<file path="src/rtl/bob_ctrl_pkg.sv">
// Shared definitions for the branch ordering buffer recovery controller.
// Holds the controller state encoding, the speculative-state field widths
// and the packed layout of one BOB entry as presented at the buffer head.
package bob_ctrl_pkg;

    localparam int PC_W    = 64;
    localparam int BHR_W   = 12;
    localparam int LHIST_W = 10;
    localparam int RASP_W  = 4;

    typedef enum logic [1:0] {
        ST_IDLE    = 2'd0,
        ST_RECOVER = 2'd1,
        ST_DRAIN   = 2'd2
    } state_t;

    // Field order mirrors the BOB storage layout.
    typedef struct packed {
        logic [PC_W-1:0]    pc;
        logic               ch_we;
        logic               ch_dir;
        logic               brdir;
        logic [LHIST_W-1:0] lochist;
        logic [BHR_W-1:0]   bhr;
        logic [RASP_W-1:0]  rasptr;
    } bob_entry_t;

endpackage

</file>
<file path="src/rtl/bob_perf_cnt.sv">
// 32-bit wrapping event counter used for performance statistics.
// Ports: clock, reset_n (async active-low), inc (count enable),
//        count (current value, wraps from all-ones to zero).
module bob_perf_cnt (
    input  logic        clock,
    input  logic        reset_n,
    input  logic        inc,
    output logic [31:0] count
);

    always_ff @(posedge clock or negedge reset_n) begin
        if (!reset_n) begin
            count <= 32'd0;
        end else if (inc) begin
            count <= count + 32'd1;
        end
    end

endmodule

</file>
<file path="src/rtl/bob_recovery_ctrl.sv">
// Branch resolution / misprediction recovery controller for the 16-entry BOB.
// Accepts in-order resolutions from execute, pops the BOB head, emits a
// predictor-update pulse, and on a misprediction flushes the BOB, redirects
// fetch, restores speculative history / RAS pointer and stalls fetch.
// Ports:
//   br_*      : resolution handshake and actual outcome from execute
//   bob_*_i   : head entry of the BOB; bob_re_o pops it, bob_flush_o clears it
//   upd_*     : predictor update (one-cycle pulse per resolved branch)
//   redirect_*, restore_*, fetch_stall_o : recovery towards the front end
//   orphan_o  : a resolution arrived while the BOB was empty
//   *_cnt_o   : wrapping performance counters
module bob_recovery_ctrl
    import bob_ctrl_pkg::*;
#(
    parameter int FLUSH_CYCLES = 2,
    parameter int INSN_BYTES   = 4
) (
    input  logic               clock,
    input  logic               reset_n,
    input  logic               br_valid_i,
    output logic               br_ready_o,
    input  logic               br_taken_i,
    input  logic [PC_W-1:0]    br_target_i,
    input  logic               bob_valid_i,
    input  logic [PC_W-1:0]    bob_pc_i,
    input  logic               bob_brdir_i,
    input  logic               bob_ch_we_i,
    input  logic               bob_ch_dir_i,
    input  logic [LHIST_W-1:0] bob_lochist_i,
    input  logic [BHR_W-1:0]   bob_bhr_i,
    input  logic [RASP_W-1:0]  bob_rasptr_i,
    output logic               bob_re_o,
    output logic               bob_flush_o,
    output logic               upd_valid_o,
    output logic [PC_W-1:0]    upd_pc_o,
    output logic               upd_taken_o,
    output logic [LHIST_W-1:0] upd_lochist_o,
    output logic [BHR_W-1:0]   upd_bhr_o,
    output logic               upd_ch_we_o,
    output logic               upd_ch_dir_o,
    output logic               redirect_valid_o,
    output logic [PC_W-1:0]    redirect_pc_o,
    output logic [BHR_W-1:0]   restore_bhr_o,
    output logic [LHIST_W-1:0] restore_lochist_o,
    output logic [RASP_W-1:0]  restore_rasptr_o,
    output logic               fetch_stall_o,
    output logic               orphan_o,
    output logic [31:0]        resolved_cnt_o,
    output logic [31:0]        mispred_cnt_o
);

    // Drain counter is loaded with FLUSH_CYCLES-1 and counts down to zero,
    // giving exactly FLUSH_CYCLES stall cycles in DRAIN.
    localparam logic [3:0] DRAIN_LOAD = 4'(FLUSH_CYCLES - 1);

    state_t     state;
    logic [3:0] drain_cnt;
    bob_entry_t head;
    logic       accept;
    logic       resolve;
    logic       mispredict;

    assign head = {bob_pc_i, bob_ch_we_i, bob_ch_dir_i, bob_brdir_i,
                   bob_lochist_i, bob_bhr_i, bob_rasptr_i};

    // Ready is masked by reset so every output reads 0 while reset is held.
    assign br_ready_o = reset_n && (state == ST_IDLE);
    assign accept     = br_valid_i && br_ready_o;
    assign resolve    = accept && bob_valid_i;
    assign mispredict = resolve && (br_taken_i != head.brdir);
    assign bob_re_o   = resolve;

    always_ff @(posedge clock or negedge reset_n) begin
        if (!reset_n) begin
            state             <= ST_IDLE;
            drain_cnt         <= 4'd0;
            bob_flush_o       <= 1'b0;
            upd_valid_o       <= 1'b0;
            upd_pc_o          <= '0;
            upd_taken_o       <= 1'b0;
            upd_lochist_o     <= '0;
            upd_bhr_o         <= '0;
            upd_ch_we_o       <= 1'b0;
            upd_ch_dir_o      <= 1'b0;
            redirect_valid_o  <= 1'b0;
            redirect_pc_o     <= '0;
            restore_bhr_o     <= '0;
            restore_lochist_o <= '0;
            restore_rasptr_o  <= '0;
            fetch_stall_o     <= 1'b0;
            orphan_o          <= 1'b0;
        end else begin
            upd_valid_o      <= 1'b0;
            redirect_valid_o <= 1'b0;
            bob_flush_o      <= 1'b0;
            orphan_o         <= 1'b0;
            fetch_stall_o    <= 1'b0;
            case (state)
                ST_IDLE: begin
                    if (accept && !bob_valid_i) begin
                        orphan_o <= 1'b1;
                    end
                    if (resolve) begin
                        upd_valid_o   <= 1'b1;
                        upd_pc_o      <= head.pc;
                        upd_taken_o   <= br_taken_i;
                        upd_lochist_o <= head.lochist;
                        upd_bhr_o     <= head.bhr;
                        upd_ch_we_o   <= head.ch_we;
                        upd_ch_dir_o  <= head.ch_dir;
                    end
                    // Recovery outputs are registered on the accept edge so
                    // they are valid during the single RECOVER cycle.
                    if (mispredict) begin
                        state             <= ST_RECOVER;
                        redirect_valid_o  <= 1'b1;
                        bob_flush_o       <= 1'b1;
                        fetch_stall_o     <= 1'b1;
                        redirect_pc_o     <= br_taken_i ? br_target_i
                                                        : head.pc + 64'(INSN_BYTES);
                        restore_bhr_o     <= {head.bhr[BHR_W-2:0], br_taken_i};
                        restore_lochist_o <= {head.lochist[LHIST_W-2:0], br_taken_i};
                        restore_rasptr_o  <= head.rasptr;
                    end
                end
                ST_RECOVER: begin
                    if (FLUSH_CYCLES > 0) begin
                        state         <= ST_DRAIN;
                        drain_cnt     <= DRAIN_LOAD;
                        fetch_stall_o <= 1'b1;
                    end else begin
                        state <= ST_IDLE;
                    end
                end
                ST_DRAIN: begin
                    if (drain_cnt == 4'd0) begin
                        state <= ST_IDLE;
                    end else begin
                        drain_cnt     <= drain_cnt - 4'd1;
                        fetch_stall_o <= 1'b1;
                    end
                end
                default: begin
                    state <= ST_IDLE;
                end
            endcase
        end
    end

    bob_perf_cnt u_resolved_cnt (
        .clock   (clock),
        .reset_n (reset_n),
        .inc     (resolve),
        .count   (resolved_cnt_o)
    );

    bob_perf_cnt u_mispred_cnt (
        .clock   (clock),
        .reset_n (reset_n),
        .inc     (mispredict),
        .count   (mispred_cnt_o)
    );

endmodule
</file>
<file path="config.mk">
export PLATFORM = asap7
export DESIGN_NAME = bob_recovery_ctrl
export DESIGN_NICKNAME = d
export VERILOG_FILES = /design/src/rtl/bob_ctrl_pkg.sv /design/src/rtl/bob_perf_cnt.sv /design/src/rtl/bob_recovery_ctrl.sv
export SDC_FILE = /design/constraint.sdc
export NUM_CORES = 1
export LEC_CHECK = 0
export BUFFER_PORTS_ARGS = -buffer_cell BUFx2_ASAP7_75t_R
export CORE_MARGIN = 2
export CORE_UTILIZATION = 30
export CORNER = BC
export CTS_BUF_LIST = BUFx16f_ASAP7_75t_R
export CTS_CLUSTER_SIZE = 30
export DETAILED_ROUTE_END_ITERATION = 6
export PLACE_DENSITY_LB_ADDON = 0.12
export SLEW_MARGIN = 25
export SYNTH_ARGS = -nofsm -noshare
export SYNTH_HDL_FRONTEND = slang
export SYNTH_SLANG_ARGS = --single-unit
export TNS_END_PERCENT = 100
</file>
<file path="constraint.sdc">
# times in ps, capacitances in fF
create_clock -name clock -period 650 [get_ports clock]
set_input_delay 0 -clock clock [delete_from_list [all_inputs] [get_ports clock]]
set_output_delay 0 -clock clock [all_outputs]
set_load 2 [all_outputs]
</file>
<file path="asap7_excerpts/config.mk">
# From asap7/config.mk (excerpt)
# A value set with ?= is a default, which the design's own settings replace.
export DONT_USE_CELLS          = *x1p*_ASAP7* *xp*_ASAP7*
export DONT_USE_CELLS          += SDF* ICG*
export IO_PLACER_H             ?= M4
export IO_PLACER_V             ?= M5
export PLACE_DENSITY ?= 0.60
export MIN_ROUTING_LAYER       ?= M2
export MIN_CLK_ROUTING_LAYER   ?= M4
export MAX_ROUTING_LAYER       ?= M7
</file>
<file path="asap7_excerpts/tech.lef">
# From asap7/lef/asap7_tech_1x_201209.lef (excerpt)
LAYER M1
  TYPE ROUTING ;
  DIRECTION VERTICAL ;
  PITCH 0.036 ;
  WIDTH 0.018 ;
END M1
LAYER M2
  TYPE ROUTING ;
  DIRECTION HORIZONTAL ;
  WIDTH 0.018 ;
  PITCH 0.045 0.036 ;
END M2
LAYER M3
  TYPE ROUTING ;
  DIRECTION VERTICAL ;
  PITCH 0.036 ;
  WIDTH 0.018 ;
END M3
LAYER M4
  TYPE ROUTING ;
  DIRECTION HORIZONTAL ;
  PITCH 0.048 ;
  WIDTH 0.024 ;
END M4
LAYER M5
  TYPE ROUTING ;
  DIRECTION VERTICAL ;
  PITCH 0.048 ;
  WIDTH 0.024 ;
END M5
LAYER M6
  TYPE ROUTING ;
  DIRECTION HORIZONTAL ;
  PITCH 0.064 ;
  WIDTH 0.032 ;
END M6
LAYER M7
  TYPE ROUTING ;
  DIRECTION VERTICAL ;
  PITCH 0.064 ;
  WIDTH 0.032 ;
  TYPE ROUTING ;
  DIRECTION VERTICAL ;
END M7
# From asap7/lef/asap7sc7p5t_28_R_1x_220121a.lef (excerpt)
SITE asap7sc7p5t
  CLASS CORE ;
  SIZE 0.054 BY 0.270 ;
END asap7sc7p5t
</file>
<file path="asap7_excerpts/setRC.tcl">
# From asap7/setRC.tcl (excerpt)
# kohm/um and fF/um, for estimates until the routed wires are extracted.
set_layer_rc -layer M2 -resistance 4.62311E-02 -capacitance 1.84542E-01
set_layer_rc -layer M3 -resistance 3.63251E-02 -capacitance 1.53955E-01
set_layer_rc -layer M4 -resistance 2.03083E-02 -capacitance 1.89434E-01
set_layer_rc -layer M5 -resistance 1.93005E-02 -capacitance 1.71593E-01
set_layer_rc -layer M6 -resistance 1.18619E-02 -capacitance 1.76146E-01
set_layer_rc -layer M7 -resistance 1.25311E-02 -capacitance 1.47030E-01
set_wire_rc -signal -resistance 3.23151E-02 -capacitance 1.73323E-01
set_wire_rc -clock -resistance 5.13971E-02 -capacitance 1.44549E-01
</file>
<file path="asap7_excerpts/cells.lib">
/* Parts of the Liberty data used for synthesis and timing (excerpt, values as in the source). It
   holds, for a selection of cell families, the type with the most instances after synthesis of run
   1. It also covers part of the worst setup path after synthesis of run 1. Some of that path's arcs
   have their delay table, with only the index points near the path's slews and loads. The other
   tables are samples, cut to their first index points. Units and nominal conditions, the same in
   each file, are given once. Other cells, attributes and tables are omitted. */
/* asap7/lib/NLDM/asap7sc7p5t_AO_RVT_FF_nldm_211120.lib.gz */
library (asap7sc7p5t_AO_RVT_FF_nldm_211120) {
  delay_model : table_lookup;
  capacitive_load_unit (1,ff);
  leakage_power_unit : "1pW";
  time_unit : "1ps";
  voltage_unit : "1V";
  nom_temperature : 0;
  nom_voltage : 0.77;
  operating_conditions (PVT_0P77V_0C) {
    process : 1;
    temperature : 0;
    voltage : 0.77;
  }
  cell (AO21x1_ASAP7_75t_R) {
    area : 0.08748;
    leakage_power () {
      value : 82.0151;
    }
    pin (Y) {
      direction : output;
      function : "(A1 * A2) + (B)";
    }
    pin (A1) {
      direction : input;
      capacitance : 0.620008;
    }
    pin (A2) {
      direction : input;
      capacitance : 0.634173;
    }
    pin (B) {
      direction : input;
      capacitance : 0.634463;
    }
  }
}
/* asap7/lib/NLDM/asap7sc7p5t_INVBUF_RVT_FF_nldm_220122.lib.gz */
library (asap7sc7p5t_INVBUF_RVT_FF_nldm_211120) {
  lu_table_template (delay_template_7x7_x1) {
    variable_1 : input_net_transition;
    variable_2 : total_output_net_capacitance;
  }
  power_lut_template (power_template_7x7_x1) {
    variable_1 : input_transition_time;
    variable_2 : total_output_net_capacitance;
  }
  cell (BUFx3_ASAP7_75t_R) {
    area : 0.08748;
    pin (Y) {
      direction : output;
      function : "A";
      timing () {
        related_pin : "A";
        timing_sense : positive_unate;
        timing_type : combinational;
        cell_fall (delay_template_7x7_x1) {
          index_1 ("10, 20");
          index_2 ("2.88, 5.76, 11.52");
          values ( \
            "15.4008, 18.1104, 22.91", \
            "18.4813, 21.196, 26.0084" \
          );
        }
      }
    }
    pin (A) {
      direction : input;
      capacitance : 0.693513;
    }
  }
  cell (INVx1_ASAP7_75t_R) {
    area : 0.04374;
    leakage_power () {
      value : 32.6162;
    }
    pin (Y) {
      direction : output;
      function : "!A";
      internal_power () {
        related_pin : "A";
        rise_power (power_template_7x7_x1) {
          index_1 ("5, 10, 20");
          index_2 ("0.72, 1.44, 2.88");
          values ( \
            "0.156114, 0.160783, 0.164614", \
            "0.150311, 0.153121, 0.155965", \
            "0.152338, 0.153436, 0.154352" \
          );
        }
      }
    }
    pin (A) {
      direction : input;
      capacitance : 0.683716;
    }
  }
  cell (INVx4_ASAP7_75t_R) {
    area : 0.08748;
    pin (Y) {
      direction : output;
      function : "!A";
      timing () {
        related_pin : "A";
        timing_sense : negative_unate;
        timing_type : combinational;
        cell_rise (delay_template_7x7_x1) {
          index_1 ("5, 10, 20");
          index_2 ("5.76, 11.52");
          values ( \
            "6.92982, 10.8259", \
            "8.66203, 12.5825", \
            "11.3592, 15.9754" \
          );
        }
      }
    }
    pin (A) {
      direction : input;
      capacitance : 2.5933;
    }
  }
}
/* asap7/lib/NLDM/asap7sc7p5t_SIMPLE_RVT_FF_nldm_211120.lib.gz */
library (asap7sc7p5t_SIMPLE_RVT_FF_nldm_250407) {
  lu_table_template (delay_template_7x7) {
    variable_1 : input_net_transition;
    variable_2 : total_output_net_capacitance;
  }
  cell (AND4x2_ASAP7_75t_R) {
    area : 0.11664;
    pin (Y) {
      direction : output;
      function : "(A * B * C * D)";
      timing () {
        related_pin : "B";
        timing_sense : positive_unate;
        timing_type : combinational;
        cell_rise (delay_template_7x7) {
          index_1 ("10, 20");
          index_2 ("1.44, 2.88");
          values ( \
            "26.0284, 29.3006", \
            "28.0405, 31.3066" \
          );
        }
      }
    }
    pin (A) {
      direction : input;
      capacitance : 0.656848;
    }
    pin (B) {
      direction : input;
      capacitance : 0.613642;
    }
    pin (C) {
      direction : input;
      capacitance : 0.611367;
    }
    pin (D) {
      direction : input;
      capacitance : 0.629098;
    }
  }
  cell (NAND2x2_ASAP7_75t_R) {
    area : 0.1458;
    pin (Y) {
      direction : output;
      function : "(!A) + (!B)";
      timing () {
        related_pin : "A";
        timing_sense : negative_unate;
        timing_type : combinational;
        cell_fall (delay_template_7x7) {
          index_1 ("10, 20, 40");
          index_2 ("2.88, 5.76");
          values ( \
            "8.15721, 11.1602", \
            "9.50071, 12.9205", \
            "11.3247, 15.4334" \
          );
        }
      }
    }
    pin (A) {
      direction : input;
      capacitance : 2.09909;
    }
    pin (B) {
      direction : input;
      capacitance : 2.22176;
    }
  }
  cell (OR4x1_ASAP7_75t_R) {
    area : 0.10206;
    pin (Y) {
      direction : output;
      function : "(A) + (B) + (C) + (D)";
      timing () {
        related_pin : "C";
        timing_sense : positive_unate;
        timing_type : combinational;
        cell_fall (delay_template_7x7) {
          index_1 ("5, 10, 20, 40");
          index_2 ("2.88, 5.76, 11.52");
          values ( \
            "32.5978, 40.5182, 54.6336", \
            "33.4832, 41.4054, 55.5268", \
            "35.2469, 43.1719, 57.2928", \
            "38.3894, 46.3987, 60.5524" \
          );
        }
      }
    }
    pin (A) {
      direction : input;
      capacitance : 0.65693;
    }
    pin (B) {
      direction : input;
      capacitance : 0.613645;
    }
    pin (C) {
      direction : input;
      capacitance : 0.612334;
    }
    pin (D) {
      direction : input;
      capacitance : 0.630443;
    }
  }
  cell (XNOR2x2_ASAP7_75t_R) {
    area : 0.16038;
    pin (Y) {
      direction : output;
      function : "(A * B) + (!A * !B)";
      timing () {
        related_pin : "B";
        timing_sense : non_unate;
        timing_type : combinational;
        cell_rise (delay_template_7x7) {
          index_1 ("5, 10, 20");
          index_2 ("1.44, 2.88");
          values ( \
            "20.2804, 22.5535", \
            "21.748, 24.0141", \
            "24.3823, 26.647" \
          );
        }
      }
    }
    pin (A) {
      direction : input;
      capacitance : 1.08224;
    }
    pin (B) {
      direction : input;
      capacitance : 1.01434;
    }
  }
}
/* asap7/lib/NLDM/asap7sc7p5t_SEQ_RVT_FF_nldm_220123.lib */
library (asap7sc7p5t_SEQ_RVT_FF_nldm_220123) {
  power_lut_template (passive_power_template_7x1) {
    variable_1 : input_transition_time;
  }
  cell (DFFASRHQNx1_ASAP7_75t_R) {
    area : 0.37908;
    leakage_power () {
      value : 190.671;
    }
    pin (QN) {
      direction : output;
      function : "IQN";
    }
    pin (CLK) {
      direction : input;
      capacitance : 0.503152;
      internal_power () {
        when : "(!D * !RESETN * !SETN * !QN)";
        rise_power (passive_power_template_7x1) {
          index_1 ("5, 10, 20");
          values ( \
            "0.3345, 0.32966, 0.324972" \
          );
        }
      }
    }
    pin (D) {
      direction : input;
      capacitance : 0.623429;
    }
    pin (RESETN) {
      direction : input;
      capacitance : 0.802909;
    }
    pin (SETN) {
      direction : input;
      capacitance : 1.16446;
    }
    ff (IQN,IQNN) {
      clear : "!SETN";
      clocked_on : "CLK";
      next_state : "!D";
      preset : "!RESETN";
    }
  }
}
</file>
# Use of the excerpt's cells after synthesis of run 1
[synth_cells_by_type] lib_cell="INVx1" count=323 area_um2=14.128
[synth_cells_by_type] lib_cell="DFFASRHQNx1" count=252 area_um2=95.528
[synth_cells_by_type] lib_cell="AO21x1" count=128 area_um2=11.197
[synth_cells_by_type] lib_cell="XNOR2x2" count=96 area_um2=15.396
[synth_cells_by_type] lib_cell="OR4x1" count=18 area_um2=1.837
[synth_cells_by_type] lib_cell="NAND2x2" count=3 area_um2=0.437
[synth_cells_by_type] lib_cell="BUFx3" count=2 area_um2=0.175
[synth_cells_by_type] lib_cell="AND4x2" count=1 area_um2=0.117
[synth_cells_by_type] lib_cell="INVx4" count=1 area_um2=0.087
[synth_cells_by_type] lib_cell="other types (27)" count=550 area_um2=56.016
[synth_cells_by_type] lib_cell="total" count=1374 area_um2=194.920

# Worst setup path after synthesis of run 1, arc by arc
# No wires, ideal clock.
[synth_launch] path_type="flip-flop to flip-flop" launch_clock_arrival_ps=0.0
[synth_path_arcs] lib_cell="DFFASRHQNx1" pins="CLK->QN" edges="rise->rise" in_slew_ps=0.0 load_fF=1.33 arc_delay_ps=38.4
[synth_path_arcs] lib_cell="BUFx6f" pins="A->Y" edges="rise->rise" in_slew_ps=17.7 load_fF=6.59 arc_delay_ps=16.8
[synth_path_arcs] lib_cell="AND4x2" pins="B->Y" edges="rise->rise" in_slew_ps=10.2 load_fF=2.79 arc_delay_ps=29.1
[synth_path_arcs] lib_cell="NAND2x2" pins="B->Y" edges="rise->fall" in_slew_ps=16.3 load_fF=4.36 arc_delay_ps=11.2
[synth_path_arcs] lib_cell="INVx4" pins="A->Y" edges="fall->rise" in_slew_ps=15.0 load_fF=8.63 arc_delay_ps=12.1
[synth_path_arcs] lib_cell="NAND2x2" pins="A->Y" edges="rise->fall" in_slew_ps=16.4 load_fF=3.04 arc_delay_ps=9.2
[synth_path_arcs] lib_cell="OR4x1" pins="D->Y" edges="fall->fall" in_slew_ps=14.9 load_fF=0.69 arc_delay_ps=26.9
[synth_path_arcs] lib_cell="BUFx3" pins="A->Y" edges="fall->fall" in_slew_ps=10.2 load_fF=6.10 arc_delay_ps=18.4
[synth_path_arcs] lib_cell="OR4x1" pins="C->Y" edges="fall->fall" in_slew_ps=13.3 load_fF=3.86 arc_delay_ps=36.8
[synth_path_arcs] lib_cell="OR4x1" pins="D->Y" edges="fall->fall" in_slew_ps=25.4 load_fF=0.92 arc_delay_ps=29.2
[synth_path_arcs] lib_cell="XNOR2x2" pins="B->Y" edges="fall->rise" in_slew_ps=11.4 load_fF=0.62 arc_delay_ps=20.8
[synth_path_end] arrival_ps=249.1 required_time_ps=635.3 setup_slack_ps=386.2

==> impl_metrics.env, run 1 <==
export IMPL_required_ps=701
export IMPL_drv_cap=0
export IMPL_avgSynthCellArea_um2=0.142
export IMPL_worst_slew_pin_slew_ps=207
export IMPL_cts_resized=0
export IMPL_path_class="reg -> reg"
export IMPL_avgRoutedWirePerCell_um=2.48
export IMPL_core_area_um2=639
export IMPL_htreeDepth=1
export IMPL_clkSinkCount=252
export IMPL_synth_seq_area_share=0.490
export IMPL_path_max_fanout=53
export IMPL_drive_gt1_frac=0.492
export IMPL_hp_class="in -> reg"
export IMPL_clkLatencyLatePin_ps=57
export IMPL_drt_total_wl_mm=6.89
export IMPL_die_width_um=29.5
export IMPL_crit_path_end_kind="flop"
export IMPL_stdcell_count=2780
export IMPL_cp_data_arrival_time_ps=544
export IMPL_powerDensity_nw_per_um2=6140
export IMPL_clock_skew_ps=5.65
export IMPL_layout_min_cycle_time_ps=494
export IMPL_initial_utilization=0.305
export IMPL_portBuffers=411
export IMPL_clk_pin_slew_ps=15
export IMPL_grt_pass1_vias=15800
export IMPL_grt_pass1_wl_mm=9.77
export IMPL_ios=412
export IMPL_netlist_area_um2=195
export IMPL_gp_congestion=0.572
export IMPL_max_vdd_ir_drop_mv=2.34
export IMPL_clock_path_buffers=3
export IMPL_layout_setup_ws_ps=156
export IMPL_synthCells=1374
export IMPL_slew_viol_final=0
export IMPL_die_area_um2=870
export IMPL_fmax_ghz=2.03
export IMPL_maxSlewHeadroom=0.354
export IMPL_cts_root_buf="BUFx16f"
export IMPL_numPlacedInstances=2209
export IMPL_overflow=0
export IMPL_numCtsBuffers=16
export IMPL_dp_worst_setup_slack_ps=120
export IMPL_placementRows=93
export IMPL_cp_start_kind="flop"
export IMPL_hold_violations=0
export IMPL_final_setup_viol_count=0
export IMPL_vias=18100
export IMPL_rsz0062_at_grt="no"
export IMPL_synth_cell_type_count=36
export IMPL_fillCellCount=3448
export IMPL_routed_via_density=6.51
export IMPL_holdBufCountCts=449
export IMPL_power_w=0.00175
export IMPL_setup_tns_ps=0
export IMPL_power_leakage_nw=148
export IMPL_final_antenna_net_count=0
export IMPL_fin_crit_sh=0.760
export IMPL_die_h_um=29.5
export IMPL_diodes=0
export IMPL_post_route_drc_count=0
export IMPL_postCtsSetupBuffers=0
export IMPL_cts_tree="built"
export IMPL_grt_max_degree=106
export IMPL_grtUsageTotal=0.0903
export IMPL_firstDrtPassIters=4
export IMPL_drt_iter0_markers=290
export IMPL_synth_seq_cells=252
export IMPL_synthToLayoutAreaGrowth_pct=46.4
export IMPL_dp_hpwl_mm=4.94
export IMPL_whs_ps=0.613
export IMPL_finalNetCount=2700
export IMPL_yosys_warnings=1
export IMPL_outcome="complete, no violations"
[sequential cells by signal, indices dropped and copies added, names as in the netlist]
| signal | flops |
|---|---|
| upd_valid_o | 1 |
| restore_lochist_o | 9 |
| restore_rasptr_o | 4 |
| upd_pc_o | 64 |
| upd_ch_we_o | 1 |
| redirect_pc_o | 64 |
| upd_taken_o | 1 |
| restore_bhr_o | 12 |
| redirect_valid_o | 1 |
| fetch_stall_o | 1 |
| upd_ch_dir_o | 1 |
| drain_cnt | 4 |
| orphan_o | 1 |
| upd_bhr_o | 12 |
| upd_lochist_o | 10 |
| u_resolved_cnt.count | 32 |
| state | 2 |
| u_mispred_cnt.count | 32 |
[path summary, 6_finish.rpt]
check,to,cells past startpoint,from,slack [ps]
worst max register to register,redirect_pc_o[49]$_DFFE_PN0P_,10,state[0]$_DFFE_PN0P_,156
worst min-delay path,redirect_pc_o[15]$_DFFE_PN0P_,5,bob_pc_i[15],0.6
max in group asynchronous,upd_pc_o[46]$_DFFE_PN0P_,8,reset_n,538
worst max-delay path,redirect_pc_o[49]$_DFFE_PN0P_,10,state[0]$_DFFE_PN0P_,156
min in group asynchronous,u_mispred_cnt.count[4]$_DFFE_PN0P_,6,reset_n,7
worst min register to register,u_resolved_cnt.count[31]$_DFFE_PN0P_,2,u_resolved_cnt.count[31]$_DFFE_PN0P_,43
[cell usage in the layout, fill, tap and decap left out, types with 7 or more instances in the layout]
cell           n
AND3x1       110
DFFASRHQNx1  252
NAND2x1       11
INVx1        326
AO221x1       24
AND2x2       109
TIEHIx1      252
AO222x2        7
AND5x1        21
AO21x1       128
BUFx16f       22
OR2x2         10
XOR2x2        16
OR3x1         31
OA21x2        18
XNOR2x2       96
AOI221x1      18
AND4x1        58
OAI21x1        7
NOR2x1        12
BUFx2        949
OR4x1         18
OR5x1         15
[area by class of cell]
cell class	instances	area (µm²)	share of cell area
sequential	252	95.5	0.335
multi-input combinational	732	80.2	0.281
timing repair buffer	960	71.5	0.250
inverter	324	14.2	0.0499
tie	252	11.0	0.0386
tap	233	6.79	0.0238
clock buffer	17	5.45	0.0191
clock inverter	10	0.598	0.00210
[through the flow]
step           utilization  cell area (µm²)
2_1_floorplan            -              206
3_3_place_gp         0.373              238
3_5_place_dp         0.373              238
4_1_cts              0.434              277
5_1_grt              0.447              285
6_report             0.447              285
[critical path: stages (launching register included)]
cell and delay [ps]:
DFFASRHQNx1 64, AND4x2 26, NAND2x2 40, INVx4 45
NAND2x2 89, INVx2 75, BUFx16f 37, AND3x1 21
BUFx2 13, AO221x1 21, BUFx2 14
[cells in the mapped netlist (all sizes together)]
cell type	number	area, µm²
XNOR2	100	16.1
AO22	1	0.131
AO21	128	11.2
AND2	109	9.54
AOI21	2	0.233
OR4	18	1.84
AOI221	18	3.67
NOR2	12	1.05
DFFASRHQN	252	95.5
XOR2	16	2.57
AND5	21	2.45
AO221	24	3.50
NAND2	14	1.40
BUF	65	4.88
AND3	110	9.62
OR3	31	2.71
MAJ	1	0.131
AO32	2	0.233
OA211	4	0.467
AO222	7	1.22
AOI211	1	0.175
OAI21	7	0.816
AND4	59	6.04
INV	324	14.2
OA21	18	1.84
OR5	15	1.75
OA222	4	0.700
TIEHI	1	0.0437
OR2	10	0.875
[power breakdown]
part | total, W | switching, W | internal (W)
sequential | 0.000670 | 0.0000557 | 0.000615
clock | 0.000470 | 0.000226 | 0.000244
combinational | 0.000610 | 0.000302 | 0.000308
[layer usage]
layer	GRT usage	wire, µm	share of wire
M7	0	0	0
M4	0.0378	829	0.12
M3	0.173	3090	0.45
M5	0.0263	338	0.049
M6	0	2	0.00029
M2	0.207	2630	0.38
[cell families after synthesis]
kind of cell	synth area share
AND/OR/NAND/NOR	0.191
buffers and inverters	0.0980
flip-flops	0.490
AO/OA/AOI/OAI	0.124
XOR/XNOR	0.0957
adder cells (fa/ha/maj)	0.000673
other	0.000224
(Power assumes the default switching activity.)
==> run 2: changes to the inputs <==
- ABC_AREA: not set -> 1
- clock period: 650 -> 420 ps (I/O delays scaled with it)
==> run 2 against run 1 <==
Against the previous run: the run now ends with negative hold slack unresolved; via count increased by 12%; die area increased by 15%; critical path type unchanged; core utilization shrank 1.3 points; critical endpoint is now redirect_pc_o[53]$_DFFE_PN0P_; clock-buffer cell count stayed put; register-to-register slack worse by 110 ps; sequential power rose by 79%; fmax is 33% higher.
==> impl_metrics.env, run 2 <==
export IMPL_drt_m2_wl_mm=3.00
export IMPL_synthCells=1751
export IMPL_final_setup_viol_count=0
export IMPL_regArea_um2=95.5
export IMPL_drv_cap=0
export IMPL_avgRoutedWirePerCell_um=2.43
export IMPL_final_cell_mix="BUFx2, INVx1, NOR2x1"
export IMPL_fin_crit_sh=0.885
export IMPL_die_h_um=31.6
export IMPL_final_antenna_net_count=0
export IMPL_cts_tree="built"
export IMPL_clock_skew_ps=5.48
export IMPL_hold_violations=3
export IMPL_routed_via_density=6.20
export IMPL_powerDensity_nw_per_um2=10200
export IMPL_maxSlewHeadroom=0.415
export IMPL_die_width_um=31.6
export IMPL_yosysMostFrequentCell="INVx1"
export IMPL_drt_iter0_markers=319
export IMPL_combPwrFrac=0.419
export IMPL_violations="negative hold slack"
export IMPL_synthToLayoutAreaGrowth_pct=42.2
export IMPL_grt_max_degree=109
export IMPL_ys_top_cells_by_area="DFFASRHQNx1, NOR2x1, NAND2x1, INVx1, AO21x1"
export IMPL_min_path_cells=5
export IMPL_clk_pin_slew_ps=21
export IMPL_crit_path_end_kind="flop"
export IMPL_postCtsSetupBuffers=0
export IMPL_power_share_clock=0.221
export IMPL_switching_share=0.358
export IMPL_synthFlopType="DFFASRHQNx1"
export IMPL_async_flop_share=1.00
export IMPL_hold_start="bob_pc_i[23]"
export IMPL_die_area_um2=1000
export IMPL_vias=20300
export IMPL_synth_seq_area_share=0.417
export IMPL_cts_root_buf="BUFx16f"
export IMPL_r2r_slack_ps=48
export IMPL_grt_pass1_vias=18400
export IMPL_fillCellCount=4158
export IMPL_fmax_ghz=2.69
export IMPL_power_leakage_nw=166
export IMPL_path_class="reg -> reg"
export IMPL_synth_cell_type_count=37
export IMPL_htreeDepth=1
export IMPL_diodes=0
export IMPL_outcome="finished, violations left"
export IMPL_post_route_drc_count=0
export IMPL_placementRows=101
export IMPL_clkSinkCount=252
export IMPL_path_max_fanout=33
export IMPL_cp_start_kind="flop"
export IMPL_rsz0062_at_grt="no"
export IMPL_reg2reg_depth=11
export IMPL_power_w=0.00332
export IMPL_worst_slew_pin_slew_ps=187
export IMPL_yosys_warnings=1
export IMPL_rr_startpoint="state[0]$_DFFE_PN0P_"
export IMPL_finalNetCount=3168
export IMPL_setup_tns_ps=0
export IMPL_avgSynthCellArea_um2=0.131
export IMPL_netlist_area_leader_share=0.417
export IMPL_clkLatencyLatePin_ps=59
export IMPL_reg_top3="redirect_pc_o x64, upd_pc_o x64"
export IMPL_portBuffers=411
export IMPL_overflow=0
export IMPL_netSwitchingPower_w=0.00119
export IMPL_required_ps=472
export IMPL_max_vdd_ir_drop_mv=4.15
export IMPL_firstDrtPassIters=5
export IMPL_grt_pass1_wl_mm=11.4
export IMPL_drt_total_wl_mm=7.95
export IMPL_yosys_area_top_type="DFFASRHQNx1"
export IMPL_mostFrequentLayoutCell="BUFx2"
export IMPL_reg2reg_to="redirect_pc_o[53]$_DFFE_PN0P_"
export IMPL_ios=412
export IMPL_gp_congestion=0.573
export IMPL_dr_wl_m3_mm=3.87
export IMPL_cp_data_arrival_time_ps=423
export IMPL_p_int_w=0.00213
export IMPL_netlist_area_um2=229
export IMPL_clock_path_buffers=3
export IMPL_multi_input_area_um2=113
export IMPL_whs_ps=-1.58
export IMPL_initial_utilization=0.305
export IMPL_dp_hpwl_mm=5.90
export IMPL_m4WireLength_um=710
export IMPL_numCtsBuffers=17
export IMPL_power_share_sequential=0.360
export IMPL_grtUsageTotal=0.0913
export IMPL_layout_min_cycle_time_ps=372
export IMPL_worst_hold_path_endpoint="upd_pc_o[23]$_DFFE_PN0P_"
export IMPL_synth_seq_cells=252
export IMPL_hp_class="in -> reg"
export IMPL_core_area_um2=751
export IMPL_drive_gt1_frac=0.411
export IMPL_yosys_top_cells_count="INVx1, NOR2x1, NAND2x1"
export IMPL_slew_viol_final=0
-- run 2: metrics by stage --
stage / util / worst slack [ps] / std cells / hold slack (ps) / cell area (µm²)
after floorplan: - / 210 / 2002 / -16.9 / 240
after global placement: 0.363 / 99.7 / 2609 / 5.21 / 273
after detailed placement: 0.363 / 96.5 / 2609 / 5.13 / 273
after CTS: 0.423 / 66.6 / 3165 / -35.7 / 318
after global routing: 0.433 / 33.2 / 3268 / -0.00979 / 325
final: 0.433 / 48.4 / 3268 / -1.58 / 325
-- run 2: worst max-delay path: stages (launching register included) --
cell	delay [ps]
DFFASRHQNx1	57
NAND3x2	26
NOR2x1	18
NAND2x2	41
NOR2x2	66
BUFx6f	39
OA21x2	26
BUFx2	14
OAI21x1	5
BUFx2	15
NAND2x1	5
BUFx2	13
-- run 2: worst max-delay path by stage --
stage                         start                                   to  slack (ps)  cells after the start
6_report       state[0]$_DFFE_PN0P_        redirect_pc_o[53]$_DFFE_PN0P_          48                     11
3_3_place_gp   state[0]$_DFFE_PN0P_  u_mispred_cnt.count[30]$_DFFE_PN0P_         100                      8
2_1_floorplan  state[0]$_DFFE_PN0P_  u_mispred_cnt.count[30]$_DFFE_PN0P_         210                      8
3_5_place_dp   state[0]$_DFFE_PN0P_  u_mispred_cnt.count[30]$_DFFE_PN0P_          96                      8
5_1_grt        state[0]$_DFFE_PN0P_        redirect_pc_o[43]$_DFFE_PN0P_          33                     11
4_1_cts        state[0]$_DFFE_PN0P_        redirect_pc_o[43]$_DFFE_PN0P_          67                     11
-- run 2: what timing repair did --
action / CTS / global route
hold endpoints to repair: 277 / 68
hold buffers: 528 / 102
gates resized for setup: 0 / 0
-- run 2: power by group through the flow --
stage,clock network (W),logic [W],registers [W]
global route,0.000773,0.00147,0.00121
CTS,0.000750,0.00137,0.00120
global placement,0,0.00114,0.00121
detailed placement,0,0.00114,0.00121
floorplan,0,0.000728,0.00120
finish,0.000735,0.00139,0.00120
-- run 2: cell families after synthesis --
logic type,count (synthesis),share of synthesized area
compound gates,307,0.144
xor+xnor,81,0.0568
buf+inv,394,0.0877
flops,252,0.417
other cells,1,0.000191
simple gates,716,0.294
-- run 2: routing by layer --
metal	vias to the layer above	GRT usage	share of wire
M7	-	0	0
M6	0	0	0
M5	0	0.0232	0.047
M4	276	0.0324	0.089
M3	1046	0.192	0.49
M2	11300	0.197	0.38
M1	7623	-	-
-- run 2: layout make-up --
type | count | area share
multi-input cells | 1104 | 0.348
tie cells | 252 | 0.0339
inverters | 322 | 0.0436
flip-flops and latches | 252 | 0.294
clock buffers | 17 | 0.0168
well taps | 253 | 0.0227
clock inverters | 11 | 0.00242
repair buffers | 1057 | 0.239
